[src/rtl/mux_pkg.sv]
// mux_pkg
//   Shared definitions for the stream multiplexer / arbiter slice.
//   - ARB_RR / ARB_FIXED : arbitration policy encodings for the MODE parameter
//   - clog2_floor1()     : index width for N channels, never narrower than 1 bit
package mux_pkg;

    localparam int ARB_RR    = 0;
    localparam int ARB_FIXED = 1;

    // A single channel still needs a 1-bit index so port widths stay legal.
    function automatic int clog2_floor1(input int n);
        int r;
        r = 0;
        for (int i = 0; i < 31; i++) begin
            if ((1 << i) < n) r = i + 1;
        end
        return (r < 1) ? 1 : r;
    endfunction

endpackage

[src/rtl/rr_arbiter.sv]
// rr_arbiter
//   Purely combinational grant logic for stream_mux_arb.
//   Ports:
//     req       in  N_CH  request (input valid) per channel
//     ptr       in  CH_W  round-robin start position (ignored for fixed priority)
//     lock      in  1     packet lock active: only lock_ch may be granted
//     lock_ch   in  CH_W  channel holding the lock
//     grant     out N_CH  one-hot grant, or all zero when nothing is eligible
//     grant_idx out CH_W  binary index of the granted channel (0 when none)
module rr_arbiter
    import mux_pkg::*;
#(
    parameter int N_CH = 4,
    parameter int MODE = ARB_RR,
    parameter int CH_W = 2
) (
    input  logic [N_CH-1:0] req,
    input  logic [CH_W-1:0] ptr,
    input  logic            lock,
    input  logic [CH_W-1:0] lock_ch,
    output logic [N_CH-1:0] grant,
    output logic [CH_W-1:0] grant_idx
);

    always_comb begin
        int c;
        c         = 0;
        grant     = '0;
        grant_idx = '0;
        if (lock) begin
            for (int i = 0; i < N_CH; i++) begin
                if (lock_ch == CH_W'(i) && req[i]) begin
                    grant[i]  = 1'b1;
                    grant_idx = CH_W'(i);
                end
            end
        end else if (MODE == ARB_FIXED) begin
            // Scan from the top down so the lowest requesting index is the last writer.
            for (int i = N_CH - 1; i >= 0; i--) begin
                if (req[i]) begin
                    grant     = '0;
                    grant[i]  = 1'b1;
                    grant_idx = CH_W'(i);
                end
            end
        end else begin
            // Same trick on the rotated order: offset 0 from ptr wins.
            for (int k = N_CH - 1; k >= 0; k--) begin
                c = int'(ptr) + k;
                if (c >= N_CH) c = c - N_CH;
                if (req[c]) begin
                    grant     = '0;
                    grant[c]  = 1'b1;
                    grant_idx = CH_W'(c);
                end
            end
        end
    end

endmodule

[src/rtl/stream_mux_arb.sv]
// stream_mux_arb
//   N-channel valid/ready stream multiplexer with a built-in arbiter and one
//   registered output stage. Packet lock keeps multi-beat packets contiguous.
//   Ports:
//     clk, rst    clock, asynchronous active-high reset
//     in_valid    N_CH         per-channel valid
//     in_ready    N_CH         per-channel ready (combinational, at most one set)
//     in_data     N_CH*WIDTH   packed data, channel i at [i*WIDTH +: WIDTH]
//     in_last     N_CH         per-channel end-of-packet flag
//     out_valid   1            registered output valid
//     out_ready   1            consumer ready
//     out_data    WIDTH        registered data
//     out_ch      CH_W         registered source channel
//     out_last    1            registered last flag
module stream_mux_arb
    import mux_pkg::*;
#(
    parameter  int N_CH     = 4,
    parameter  int WIDTH    = 8,
    parameter  int MODE     = ARB_RR,
    parameter  int PKT_LOCK = 1,
    localparam int CH_W     = clog2_floor1(N_CH)
) (
    input  logic                  clk,
    input  logic                  rst,
    input  logic [N_CH-1:0]       in_valid,
    output logic [N_CH-1:0]       in_ready,
    input  logic [N_CH*WIDTH-1:0] in_data,
    input  logic [N_CH-1:0]       in_last,
    output logic                  out_valid,
    input  logic                  out_ready,
    output logic [WIDTH-1:0]      out_data,
    output logic [CH_W-1:0]       out_ch,
    output logic                  out_last
);

    logic [CH_W-1:0]  ptr;
    logic             lock;
    logic [CH_W-1:0]  lock_ch;

    logic [N_CH-1:0]  grant_p0;
    logic [CH_W-1:0]  grant_idx_p0;
    logic             load_en_p0;
    logic             vld_p0;
    logic [WIDTH-1:0] sel_data_p0;
    logic             sel_last_p0;
    logic [CH_W-1:0]  ptr_next_p0;

    // ---- stage p0: arbitration and input selection (combinational) ----
    rr_arbiter #(
        .N_CH (N_CH),
        .MODE (MODE),
        .CH_W (CH_W)
    ) u_arb (
        .req       (in_valid),
        .ptr       (ptr),
        .lock      (lock),
        .lock_ch   (lock_ch),
        .grant     (grant_p0),
        .grant_idx (grant_idx_p0)
    );

    // The output register can take a beat when empty or draining this cycle.
    assign load_en_p0 = !out_valid || out_ready;
    assign in_ready   = (rst || !load_en_p0) ? '0 : grant_p0;
    assign vld_p0     = |in_ready;

    always_comb begin
        sel_data_p0 = '0;
        sel_last_p0 = 1'b0;
        for (int i = 0; i < N_CH; i++) begin
            if (grant_p0[i]) begin
                sel_data_p0 = in_data[i*WIDTH +: WIDTH];
                sel_last_p0 = in_last[i];
            end
        end
    end

    assign ptr_next_p0 = (grant_idx_p0 == CH_W'(N_CH - 1)) ? '0 : grant_idx_p0 + 1'b1;

    // ---- stage p1: output register, pointer and lock state ----
    always_ff @(posedge clk or posedge rst) begin
        if (rst) begin
            out_valid <= 1'b0;
            out_data  <= '0;
            out_ch    <= '0;
            out_last  <= 1'b0;
            ptr       <= '0;
            lock      <= 1'b0;
            lock_ch   <= '0;
        end else if (vld_p0) begin
            out_valid <= 1'b1;
            out_data  <= sel_data_p0;
            out_ch    <= grant_idx_p0;
            out_last  <= sel_last_p0;
            if (PKT_LOCK != 0 && !sel_last_p0) begin
                lock    <= 1'b1;
                lock_ch <= grant_idx_p0;
            end else begin
                // Pointer only advances once the packet (or single beat) is done.
                lock <= 1'b0;
                if (MODE == ARB_RR) ptr <= ptr_next_p0;
            end
        end else if (out_ready) begin
            out_valid <= 1'b0;
        end
    end

endmodule

[config.mk]
export PLATFORM = asap7
export DESIGN_NAME = stream_mux_arb
export DESIGN_NICKNAME = d
export VERILOG_FILES = /design/src/rtl/mux_pkg.sv /design/src/rtl/rr_arbiter.sv /design/src/rtl/stream_mux_arb.sv
export SDC_FILE = /design/constraint.sdc
export NUM_CORES = 1
export LEC_CHECK = 0
export BUFFER_PORTS_ARGS = -buffer_cell BUFx4_ASAP7_75t_R
export CORE_MARGIN = 1.5
export CORE_UTILIZATION = 46
export CORNER = BC
export CTS_BUF_LIST = BUFx4_ASAP7_75t_R
export DETAILED_ROUTE_END_ITERATION = 8
export PLACE_DENSITY = 0.89
export SYNTH_ARGS = -nofsm -noshare
export SYNTH_HDL_FRONTEND = slang
export SYNTH_SLANG_ARGS = --single-unit
[constraint.sdc]
# times in ps, capacitances in fF
create_clock -name clk -period 230 [get_ports clk]
set_clock_uncertainty 15 [all_clocks]
set_input_delay 23 -clock clk [delete_from_list [all_inputs] [get_ports clk]]
set_output_delay 23 -clock clk [all_outputs]
set_load 1 [all_outputs]
==> summary.md, run 1 <==
| Metric | Value |
|---|---|
| Slew of the pin with the lowest slew margin | `47.9 ps` |
| Final WL | `593 um` |
| Yosys warning count | `1` |
| # IOs | `59` |
| Die ar. | `90.1 um^2` |
| CTS buffer count | `3` |
| Cell area after synthesis | `19.4 um^2` |
| Filler cells | `186` |
| Crit path cell chain | `BUFx6f > BUFx3 > OA211x2 > OA21x2 > AO21x2 > BUFx6f > AND2x4 > BUFx4f` |
| Clk root buf | `BUFx4` |
| DP HPWL | `between 400 and 500 um` |
| Wire length per cell | `1.94 um` |
| Nets | `304` |
| Max VDD drop | `12.0 mV` |
| WP data required | `192 ps` |
| Failing checks | `negative setup slack` |
| Mean Syn Cell Area | `0.130 um^2` |
| Crit-path slowest cell | `DFFASRHQNx1` |
| Register-to-Register Path Depth | `10` |
| CP endpoint | `in_ready[1]` |
| Final worst slack | `-19.4 ps` |
| H-tree depth | `1` |
| Global placement routability congestion | `0.527` |
| Cell Rows | `23` |
| Largest net degree at the start of global routing | `18` |
| Crit-path max cell delay | `43 ps` |
| CTS Sinks | `17` |
| Vias in the first global route | `1855` |
| Reg2reg setup slack | `-19 ps` |
| Non-Filler Instances | `306` |
| Synth cell types | `30` |
| Grt total ovfl | `0` |
| Fin. Hold Viols | `0` |
| Vias per cell | `6.42` |
| Most used cell along the critical path | `BUFx6f` |
| Hold Path Class | `input port to flop` |
| Crit path time final | `249 ps` |
| Crit start category | `flop` |
| CP endpoint kind | `output port` |
| CTS Buffer Depth | `2` |
| Period utilization | `108%` |
| CP Data Arrival Time | `211 ps` |
| Placed insts | `278` |
| Commonest non-fill, non-tap cells in the layout | `BUFx4 (59), BUFx3 (28), INVx1 (20)` |
| Critical Path Fanout Max | `7` |
| Most common cell after layout, fill and taps aside | `BUFx4` |
| Initial DRC Count | `37` |
| Worst-Skew Late Latency | `roughly 38 ps` |
| Reg2reg end | `ptr[1]` |
| Chip width | `9.49 um` |
| Die height | `9.49 um` |
| Final setup viols | `20` |
| Initial Utilization | `between 40 and 50%` |
| Setup CP Type | `flop to output port` |
| Dpl ws | `-7.75 ps` |
| FF+latch count, synth | `17` |
| Ratio of cells with drive above 1 in the final layout | `55.4%` |
| Area Growth Syn to Fin | `62.0%` |
| Initial DRT Pass Iterations | `3` |
| Reg2reg start | `ptr[1]` |
| Sequential cell area fraction in the yosys report | `about 33%` |
| Final hold slack | `1.59 ps` |
| Fin. max-slew vios | `0` |
| DR vias | `1964` |
| Diodes inserted | `0` |
| Status | `finished with violations` |
| Antenna Nets Post-Route | `0` |
| Reg clk slew, reported paths | `between 15 and 20 ps` |
| Syn Inst Count | `between 100 and 150` |
| # DRC | `0` |
| Pleak | `roughly 19 nW` |
| Pwr per Cell Area | `39200 mW/mm^2` |
| Tot GR Track Use | `7.86%` |
| Unrepaired setup endpoints after global routing | `true` |
| Critical path launch point | `ptr[1]` |
| Fmax | `4010 MHz` |
| I/O Buffers | `58` |
| Slew margin rel. | `85.0%` |
| CTS tree | `built` |
| Max Cap Viol | `0` |
| First-pass GRT wire length | `~900 um` |
| Core Box Area | `~40 um^2` |
## cell usage after synthesis
cell | n | area (um^2)
INVx1 | 20 | 0.875
AO21x1 | 17 | 1.49
DFFASRHQNx1 | 17 | 6.44
OA21x2 | 14 | 1.43
NAND2x1 | 12 | 1.05
AO222x2 | 8 | 1.40
NOR2x1 | 8 | 0.700
AND2x2 | 6 | 0.525
OAI21x1 | 6 | 0.700
OR3x1 | 6 | 0.525
BUFx6f | 5 | 0.729
AO221x1 | 3 | 0.437
BUFx2 | 3 | 0.219
AND3x1 | 2 | 0.175
AO32x1 | 2 | 0.233
AOI211x1 | 2 | 0.350
AOI21x1 | 2 | 0.233
BUFx3 | 2 | 0.175
OA211x2 | 2 | 0.233
OR4x1 | 2 | 0.204
AND2x4 | 1 | 0.146
AND4x1 | 1 | 0.102
AOI221x1 | 1 | 0.204
INVx4 | 1 | 0.0875
NOR2x2 | 1 | 0.146
NOR3x1 | 1 | 0.160
OA22x2 | 1 | 0.146
OAI22x1 | 1 | 0.146
OR2x2 | 1 | 0.0875
TIEHIx1 | 1 | 0.0437
## state kept, by name, summed over array words and instances (netlist names)
signal,cells
lock,1
lock_ch,2
out_ch,2
out_data,8
out_last,1
out_valid,1
ptr,2
## area by class of cell
cell class	instances	area (um^2)	area share, %
Sequential cell	17	6.44	20.5
Multi-Input combinational cell	100	11.1	35.3
Clock buffer	4	0.408	1.30
Tap cell	46	1.34	4.27
Timing Repair Buffer	101	10.4	33.2
Inverter	21	0.962	3.06
Tie cell	17	0.744	2.37
## where the power goes
group	switching (mW)	internal (mW)	leakage, nW	total, mW
logic	0.367	0.530	16.2	0.897
registers	0.0507	0.206	2.02	0.256
clock network	0.0362	0.0416	0.304	0.0777
## metrics by stage
stage	utilization [%]	setup TNS [ps]	power (mW)	cell area (um^2)
6_report	78.1	-307	1.23	31.4
2_1_floorplan	-	-378	0.780	20.1
3_5_place_dp	70.0	-63.1	1.00	28.2
5_1_grt	78.1	-426	1.27	31.4
3_3_place_gp	70.0	-43.6	0.993	28.2
4_1_cts	76.2	-288	1.18	30.7
## timing repair
action,in CTS,in global routing
pin swaps,5,16
gates resized for setup,13,6
gates cloned,1,1
endpoints found under the setup margin,19,20
hold endpoints to repair,18,0
hold buffers,3,0
setup buffers,13,6
## how the worst min path moves through the flow
stage | startpoint | slack (ps) | to | cells past startpoint
finish | in_data[6] | 2 | out_data[6] | 3
floorplan | out_ready | 4 | out_valid | 1
global placement | out_ready | 21 | out_valid | 2
detailed placement | out_ready | 21 | out_valid | 2
CTS | in_data[3] | 2 | out_data[3] | 3
global route | in_data[1] | 2 | out_data[1] | 3
## cell families after synthesis
group,Yosys count,share of synthesized area [%]
compound gates,59,36.1
buf+inv,31,10.8
flops,17,33.2
other cells,1,0.226
simple gates,41,19.7
## metal layers
metal / global-route usage (%) / vias to the layer above / routed length [um]
M1: - / 735 / -
M2: 16.2 / 1033 / 191
M3: 16.9 / 164 / 289
M4: 2.51 / 32 / 81
M5: 2.27 / 0 / 31
M6: 0 / 0 / 0
M7: 0 / - / 0
## critical path: cells and delay by family, from the launching register on
| kind | cells | cell delay (ps) |
|---|---|---|
| AOI/OAI and AO/OA | 3 | 56 |
| buffers and inverters | 4 | 60 |
| DFF | 1 | 43 |
| and+or+nand+nor | 1 | 13 |
Power figures use the tool's default switching activity.
==> run 2: changes to the inputs <==
CORE_MARGIN = 1   (was 1.5)
REMOVE_ABC_BUFFERS = 1   (was default)
==> run 2 against run 1 <==
Net effect:
- the flow still finishes with violations (negative setup slack)
- register-to-register slack improved by 2 ps
- total power fell by 5.6%
- utilization fell by 1.9 points
- cell area fell by 3.2%
- first-iteration DRC count fell by 24%
- critical path depth did not move
- fmax rose by 0.84%
- count of clock-buffer cells in the layout fell by 1
- largest power group unchanged
- highest routed layer unchanged
==> summary.md, run 2 (synthesized netlist as in run 1, its figures left out) <==
| Metric | Value |
|---|---|
| Chip width | `8.49 um (-11%)` |
| Most common cell after layout, fill and taps aside | `BUFx4` |
| Clk root buf | `BUFx4` |
| Worst-Skew Late Latency | `39 ps (about the same)` |
| Wire length on M2 | `182 um (-4.7%)` |
| CTS tree | `built` |
| Filler cells | `199 (+7.0%)` |
| Unrepaired setup endpoints after global routing | `true` |
| Final WL | `520 um (-12%)` |
| Status | `finished with violations` |
| Global placement routability congestion | `0.529 (+0.34%)` |
| Vias per cell | `6.16 (-4.0%)` |
| Pleak | `17.6 nW (-5.2%)` |
| Die height | `8.49 um (-11%)` |
| Diodes inserted | `0 (unchanged)` |
| Commonest non-fill, non-tap cells in the layout | `BUFx4 (58), BUFx3 (25), INVx1 (20)` |
| Failing checks | `negative setup slack` |
| # IOs | `59 (unchanged)` |
| Fmax | `4040 MHz (+0.84%)` |
| Most used cell along the critical path | `BUFx6f` |
| Area Growth Syn to Fin | `56.8%` |
| Post-Route Utilization | `76.2% (-1.9 points)` |
| M4 wire len | `56 um (-31%)` |
| Final worst slack | `-17.3 ps (+2.08 ps)` |
| Fin. Hold Viols | `0 (unchanged)` |
| Pwr per Cell Area | `38200 mW/mm^2 (-2.4%)` |
| WP data required | `192 ps (about the same)` |
| Antenna Nets Post-Route | `0 (unchanged)` |
| Crit-path slowest cell | `DFFASRHQNx1` |
| DP HPWL | `407 um (-5.4%)` |
| Ratio of cells with drive above 1 in the final layout | `53.5% (-1.8 points)` |
| Grt total ovfl | `0 (unchanged)` |
| Crit path time final | `247 ps (-2.08 ps)` |
| First-pass GRT wire length | `807 um (-11%)` |
| Multi-input logic area | `10.9 um^2 (-1.6%)` |
| Crit-path max cell delay | `46 ps (+3 ps)` |
| DR vias | `1849 (-5.9%)` |
| # DRC | `0 (unchanged)` |
| Fin. max-slew vios | `0 (unchanged)` |
| Register cell area after layout | `6.44 um^2 (unchanged)` |
| Initial DRC Count | `28 (-24%)` |
| H-tree depth | `1 (unchanged)` |
| Max FFs per register | `8 (unchanged)` |
| Die ar. | `72.1 um^2 (-20%)` |
| Wire length per cell | `1.73 um (-11%)` |
| Vias in the first global route | `1793 (-3.3%)` |
| Crit start category | `flop` |
| Final setup viols | `20 (unchanged)` |
| Setup CP Type | `flop to output port` |
| Critical Path Fanout Max | `7 (unchanged)` |
| Initial DRT Pass Iterations | `3 (unchanged)` |
| CTS buffer count | `3 (unchanged)` |
| CP endpoint kind | `output port` |
| Slew of the pin with the lowest slew margin | `44.5 ps (-3.43 ps)` |
| Period utilization | `108% (-0.90 points)` |
| Slew margin rel. | `86.1% (+1.1 points)` |
| Final hold slack | `1.66 ps (+0.0655 ps)` |
| Hold Path Class | `input port to flop` |
| CTS Sinks | `17 (unchanged)` |
| Max VDD drop | `11.4 mV (-4.7%)` |
| Max Cap Viol | `0 (unchanged)` |
| Reg clk slew, reported paths | `17 ps (about the same)` |
| CP Data Arrival Time | `209 ps (-2 ps)` |
| Core Box Area | `39.9 um^2 (-0.83%)` |
| I/O Buffers | `58 (unchanged)` |
| Tot GR Track Use | `9.21% (+1.4 points)` |
| CTS Buffer Depth | `2 (unchanged)` |
| Largest net degree at the start of global routing | `18 (unchanged)` |
| Reg with most FFs | `out_data` |
| Cell Rows | `23 (unchanged)` |
| Crit path cell chain | `BUFx6f > BUFx6f > NOR3x1 > AO221x1 > AO21x1 > AND2x4 > BUFx6f > BUFx6f` |
| DR WL M3 | `252 um (-13%)` |
| Nets | `298 (-2.0%)` |
| Initial Utilization | `48.6% (+0.41 points)` |
| Total design power | `1.16 mW (-5.6%)` |
-- run 2: cell types whose count changed in the layout (fill, tap and decap cells not counted), sizes merged --
cell | before | now
BUF | 105 | 98
INV | 21 | 22
-- run 2: worst max-delay path: cells and delay by family, from the launching register on --
| kind | cells | cell delay [ps] |
|---|---|---|
| DFF | 1 | 46 |
| AOI/OAI and AO/OA | 2 | 47 |
| and+or+nand+nor | 2 | 22 |
| buffers and inverters | 4 | 55 |
-- run 2: worst paths after layout --
check | from | end | slack (ps) | cells past startpoint
max reg2reg | ptr[1] | ptr[1] | -17 | 11
min reg2reg | out_last | out_last | 25 | 1
max | ptr[1] | in_ready[0] | -17 | 8
min | in_data[7] | out_data[7] | 2 | 3
max in group asynchronous | rst | ptr[0] | 180 | 4
min in group asynchronous | rst | out_data[1] | 6 | 4
-- run 2: per-layer routing --
metal	global-route usage [%]	part of all wire (%)
M3	19.1	48
M7	0	0
M2	19.3	35
M6	0	0
M4	1.79	11
M5	4.81	5.6
-- run 2: power breakdown --
part / internal [mW] / leakage, nW / switching [mW]
logic: 0.489 / 15.3 / 0.347
clock network: 0.0327 / 0.261 / 0.0371
registers: 0.206 / 2.02 / 0.0506
-- run 2: layout make-up --
cell class / count / area share (%)
tie: 17 / 2.45
sequential: 17 / 21.2
timing repair buffer: 95 / 31.7
multi-input combinational: 100 / 35.9
clock buffer: 3 / 1.01
inverter: 21 / 3.17
tap: 46 / 4.41
clock inverter: 1 / 0.192
-- run 2: timing repair --
action / CTS / global route
gates cloned: 1 / 0
hold buffers: 3 / 0
setup endpoints to repair: 18 / 19
pin swaps: 5 / 2
hold endpoints to repair: 18 / 0
gates resized for setup: 13 / 1
setup buffers: 8 / 4
-- run 2: per-stage QoR --
step / instance area, um^2 / std cells / setup WS (ps) / setup TNS (ps)
floorplan: 19.0 / 155 / -132 / -1894
global placement: 28.2 / 280 / -2.96 / -16.2
detailed placement: 28.2 / 280 / -5.74 / -49.7
CTS: 30.0 / 296 / -17.2 / -192
global route: 30.4 / 300 / -22.6 / -334
finish: 30.4 / 300 / -17.3 / -213
==> run 3: changes to the inputs <==
ABC_AREA = 1   (was default)
CORE_UTILIZATION = 50   (was 46)
PLACE_DENSITY = 0.9   (was 0.89)
==> run 3 against run 2 <==
Net effect:
- the run ends with negative hold slack, negative setup slack unresolved
- combinational power grew 73%
- sequential power shrank 11%
- sequential share of layout area fell by 6.4 points
- cell count up 47%
- critical path depth is 6 higher
- register-to-register slack got worse by 62 ps
- first-iteration DRC count up 39%
- worst hold slack worse by 2.4 ps
- critical path type is now flop to flop
- cell area is 43% higher
- via count up 57%
- non-clock buffer count grew 58
==> summary.md, run 3 <==
| Metric | Value |
|---|---|
| Status | `finished with violations` |
| Failing checks | `negative hold slack, negative setup slack` |
| CP delay by family, top | `buffers and inverters` |
| Crit path cell chain | `BUFx6f > INVx11 > NOR2x2 > NOR2x2 > NOR2x2 > BUFx3 > NAND2x2 > OAI21x1 > BUFx3 > AO21x1 > OAI21x1 > BUFx6f > AOI211x1 > AOI21x1` |
| First-pass GRT wire length | `1320 um (+63%)` |
| CP Data Arrival Time | `320 ps (+110 ps)` |
| Bufs and invs on worst path | `5 (+1)` |
| Max FFs per register | `8 (unchanged)` |
| Clk pwr share | `4.3% (-1.7 points)` |
| Mean Syn Cell Area | `0.119 um^2 (-8.4%)` |
| Initial DRT Pass Iterations | `3 (unchanged)` |
| WP data required | `241 ps (+49 ps)` |
| Largest family of logic cells by synthesized area | `compound AO/OA/AOI/OAI gates` |
| Reg2reg start | `ptr[0]` |
| Fin. max-slew vios | `0 (unchanged)` |
| Critical path depth | `14 (+6)` |
| Top cells by count, synth | `INVx1 (39), NAND2x1 (31), AOI21x1 (24), OAI21x1 (21), DFFASRHQNx1 (17)` |
| Fin. Hold Viols | `2 (+2)` |
| Ratio of cells with drive above 1 in the final layout | `50.5% (-3.0 points)` |
| Vias per cell | `6.56 (+6.4%)` |
| Final hold slack | `-0.741 ps (-2.40 ps)` |
| Xor/xnor share of the synthesized area | `0.593% (+0.59 points)` |
| Die ar. | `87.5 um^2 (+21%)` |
| Final WL | `941 um (+81%)` |
| Setup CP Type | `flop to flop` |
| Yosys warning count | `1 (unchanged)` |
| Chip width | `9.36 um (+10%)` |
| Global placement routability congestion | `0.526 (-0.55%)` |
| CTS buffer count | `3 (unchanged)` |
| Sw power | `0.817 mW (+88%)` |
| Cell area after synthesis | `27.1 um^2 (+40%)` |
| FF+latch count, synth | `17 (unchanged)` |
| Largest net degree at the start of global routing | `18 (unchanged)` |
| Diodes inserted | `0 (unchanged)` |
| Placed insts | `394 (+41%)` |
| Register cell area after layout | `6.44 um^2 (unchanged)` |
| Cell Rows | `26 (+13%)` |
| Register-to-Register Path Depth | `14 (+3)` |
| Slew of the pin with the lowest slew margin | `114 ps (+69.3 ps)` |
| Max VDD drop | `8.90 mV (-22%)` |
| Sw frac | `46.5% (+9.1 points)` |
| Initial DRC Count | `39 (+39%)` |
| Initial Utilization | `52.9% (+4.3 points)` |
| Seq pwr share | `13.0% (-9.1 points)` |
| Fmax | `3240 MHz (-20%)` |
| CP endpoint kind | `flop` |
| Period utilization | `134% (+27 points)` |
| Reg clk slew, reported paths | `18 ps (about the same)` |
| Critical path launch point | `ptr[0]` |
| Top_reg_cell synth | `DFFASRHQNx1` |
| Post-synthesis adder-cell area fraction | `0% (unchanged)` |
| Dominant cell type by area after synthesis | `DFFASRHQNx1` |
| Most common cell after layout, fill and taps aside | `BUFx3` |
| Crit path time final | `309 ps (+61.3 ps)` |
| Most used cell along the critical path | `NOR2x2` |
| Asr flop ratio synth | `100% (unchanged)` |
| # DRC | `0 (unchanged)` |
| Post-synthesis compound-gate area fraction | `34.5% (-1.6 points)` |
| Crit-path slowest cell | `DFFASRHQNx1` |
| Grt total ovfl | `0 (unchanged)` |
| CTS Buffer Depth | `2 (unchanged)` |
| CTS Sinks | `17 (unchanged)` |
| Area Growth Syn to Fin | `60.7%` |
| Sum Neg Setup Slack | `-1508 ps (-1296 ps)` |
| Pwr per Cell Area | `40400 mW/mm^2 (+5.7%)` |
| Slew margin rel. | `64.5% (-22 points)` |
| Hold Path Class | `input port to flop` |
| Pleak | `26.9 nW (+53%)` |
| Crit-path max cell delay | `55 ps (+9 ps)` |
| DR vias | `2899 (+57%)` |
| Non-Filler Instances | `442 (+47%)` |
| Multi-input logic area | `17.4 um^2 (+59%)` |
| Worst hold path startpoint | `in_data[12]` |
| CTS tree | `built` |
| Final setup viols | `21 (+5.0%)` |
| Core Box Area | `51.2 um^2 (+28%)` |
| Crit start category | `flop` |
| Filler cells | `188 (-5.5%)` |
| Sequential cell area fraction in the yosys report | `23.8% (-9.4 points)` |
| Max Cap Viol | `0 (unchanged)` |
| Antenna Nets Post-Route | `0 (unchanged)` |
| Synth cell types | `29 (-3.3%)` |
| Reg with most FFs | `out_data` |
| Unrepaired setup endpoints after global routing | `true` |
| Wire length per cell | `2.13 um (+23%)` |
| I/O Buffers | `58 (unchanged)` |
| Die height | `9.36 um (+10%)` |
| H-tree depth | `1 (unchanged)` |
| Syn Inst Count | `227 (+52%)` |
| Hold depth | `4 (+1)` |
| Clk root buf | `BUFx4` |
| Critical Path Fanout Max | `6 (-1)` |
| DR WL M3 | `483 um (+92%)` |
| # IOs | `59 (unchanged)` |
| Tot GR Track Use | `12.1% (+2.9 points)` |
| M4 wire len | `125 um (+120%)` |
| Nets | `434 (+46%)` |
| Total design power | `1.76 mW (+51%)` |
| DP HPWL | `564 um (+38%)` |
| Area share of and/or/nand/nor cells after synthesis | `28.0% (+8.3 points)` |
| Commonest non-fill, non-tap cells in the layout | `BUFx3 (61), BUFx4 (57), INVx1 (38)` |
| Vias in the first global route | `2690 (+50%)` |
| Final worst slack | `-78.6 ps (-61.3 ps)` |
| Internal power | `0.939 mW (+29%)` |
| Post-Route Utilization | `85.0% (+8.8 points)` |
| Most instantiated library cell after synthesis | `INVx1` |
| Top post-synthesis cells by area | `DFFASRHQNx1 (24%), AOI21x1 (10%), NAND2x1 (10%)` |
| Worst-Skew Late Latency | `39 ps (about the same)` |
| Wire length on M2 | `272 um (+49%)` |
| Gate power share | `82.7% (+11 points)` |
| Yosys top cell area share | `23.8% (-9.4 points)` |
==> run 3: cell types whose count changed after synthesis, moves of 8 or more <==
cell and delta:
AO222x2 -8, AOI21x1 +22, INVx1 +19, NAND2x1 +19, OA21x2 -11, OAI21x1 +15
==> run 3: what timing repair did <==
action	in CTS	in global routing
setup buffers	15	8
gates resized for setup	15	4
hold buffers	18	2
endpoints found under the hold margin	12	2
endpoints found under the setup margin	21	21
gates cloned	2	0
pin swaps	28	13
==> run 3: layer usage <==
| layer | track usage (%) | vias to the layer above | share of wire, % |
|---|---|---|---|
| M6 | 0 | 0 | 0 |
| M7 | 0 | - | 0 |
| M1 | - | 1045 | - |
| M3 | 26.1 | 292 | 51 |
| M4 | 4.41 | 49 | 13 |
| M5 | 4.50 | 0 | 6.4 |
| M2 | 23.7 | 1513 | 29 |
==> run 3: cell type report <==
| type | instances | share of cell area [%] |
|---|---|---|
| multi-input cells | 155 | 39.9 |
| repair buffers | 153 | 34.1 |
| flip-flops and latches | 17 | 14.8 |
| inverters | 44 | 5.10 |
| well taps | 52 | 3.49 |
| tie cells | 17 | 1.71 |
| clock buffers | 3 | 0.704 |
| clock inverters | 1 | 0.134 |
==> run 3: path summary, 6_finish.rpt <==
check	endpoint	slack, ps
hold reg to reg	out_ch[0]	32
max in group asynchronous	ptr[1]	168
hold / removal	out_data[4]	-0.7
setup reg to reg	out_data[0]	-79
min in group asynchronous	out_valid	9
setup / recovery	out_data[0]	-79
==> run 3: cell families after synthesis <==
family                 count (synthesis)
buffers and inverters                 54
AND/OR/NAND/NOR                       76
other                                  1
flip-flops                            17
XOR/XNOR                               1
AO/OA/AOI/OAI                         78
==> run 3: tightest hold or removal path, delay by kind of cell <==
kind	cells	cell delay, ps
buffers and inverters	2	28
and+or+nand+nor	1	9
AOI/OAI and AO/OA	1	7
==> run 3: per-stage QoR <==
stage / worst slack, ps / cell area, um^2
6_report: -78.6 / 43.5
5_1_grt: -84.0 / 43.5
4_1_cts: -72.4 / 42.6
3_5_place_dp: -40.7 / 39.0
3_3_place_gp: -36.9 / 39.0
2_1_floorplan: -146 / 26.4
==> run 3: power groups by stage <==
| stage | clock network, mW | registers, mW | logic, mW |
|---|---|---|---|
| after floorplan | 0 | 0.261 | 0.752 |
| after global placement | 0 | 0.227 | 1.22 |
| after detailed placement | 0 | 0.228 | 1.24 |
| after CTS | 0.0722 | 0.226 | 1.37 |
| after global routing | 0.0773 | 0.230 | 1.49 |
| final | 0.0755 | 0.228 | 1.45 |
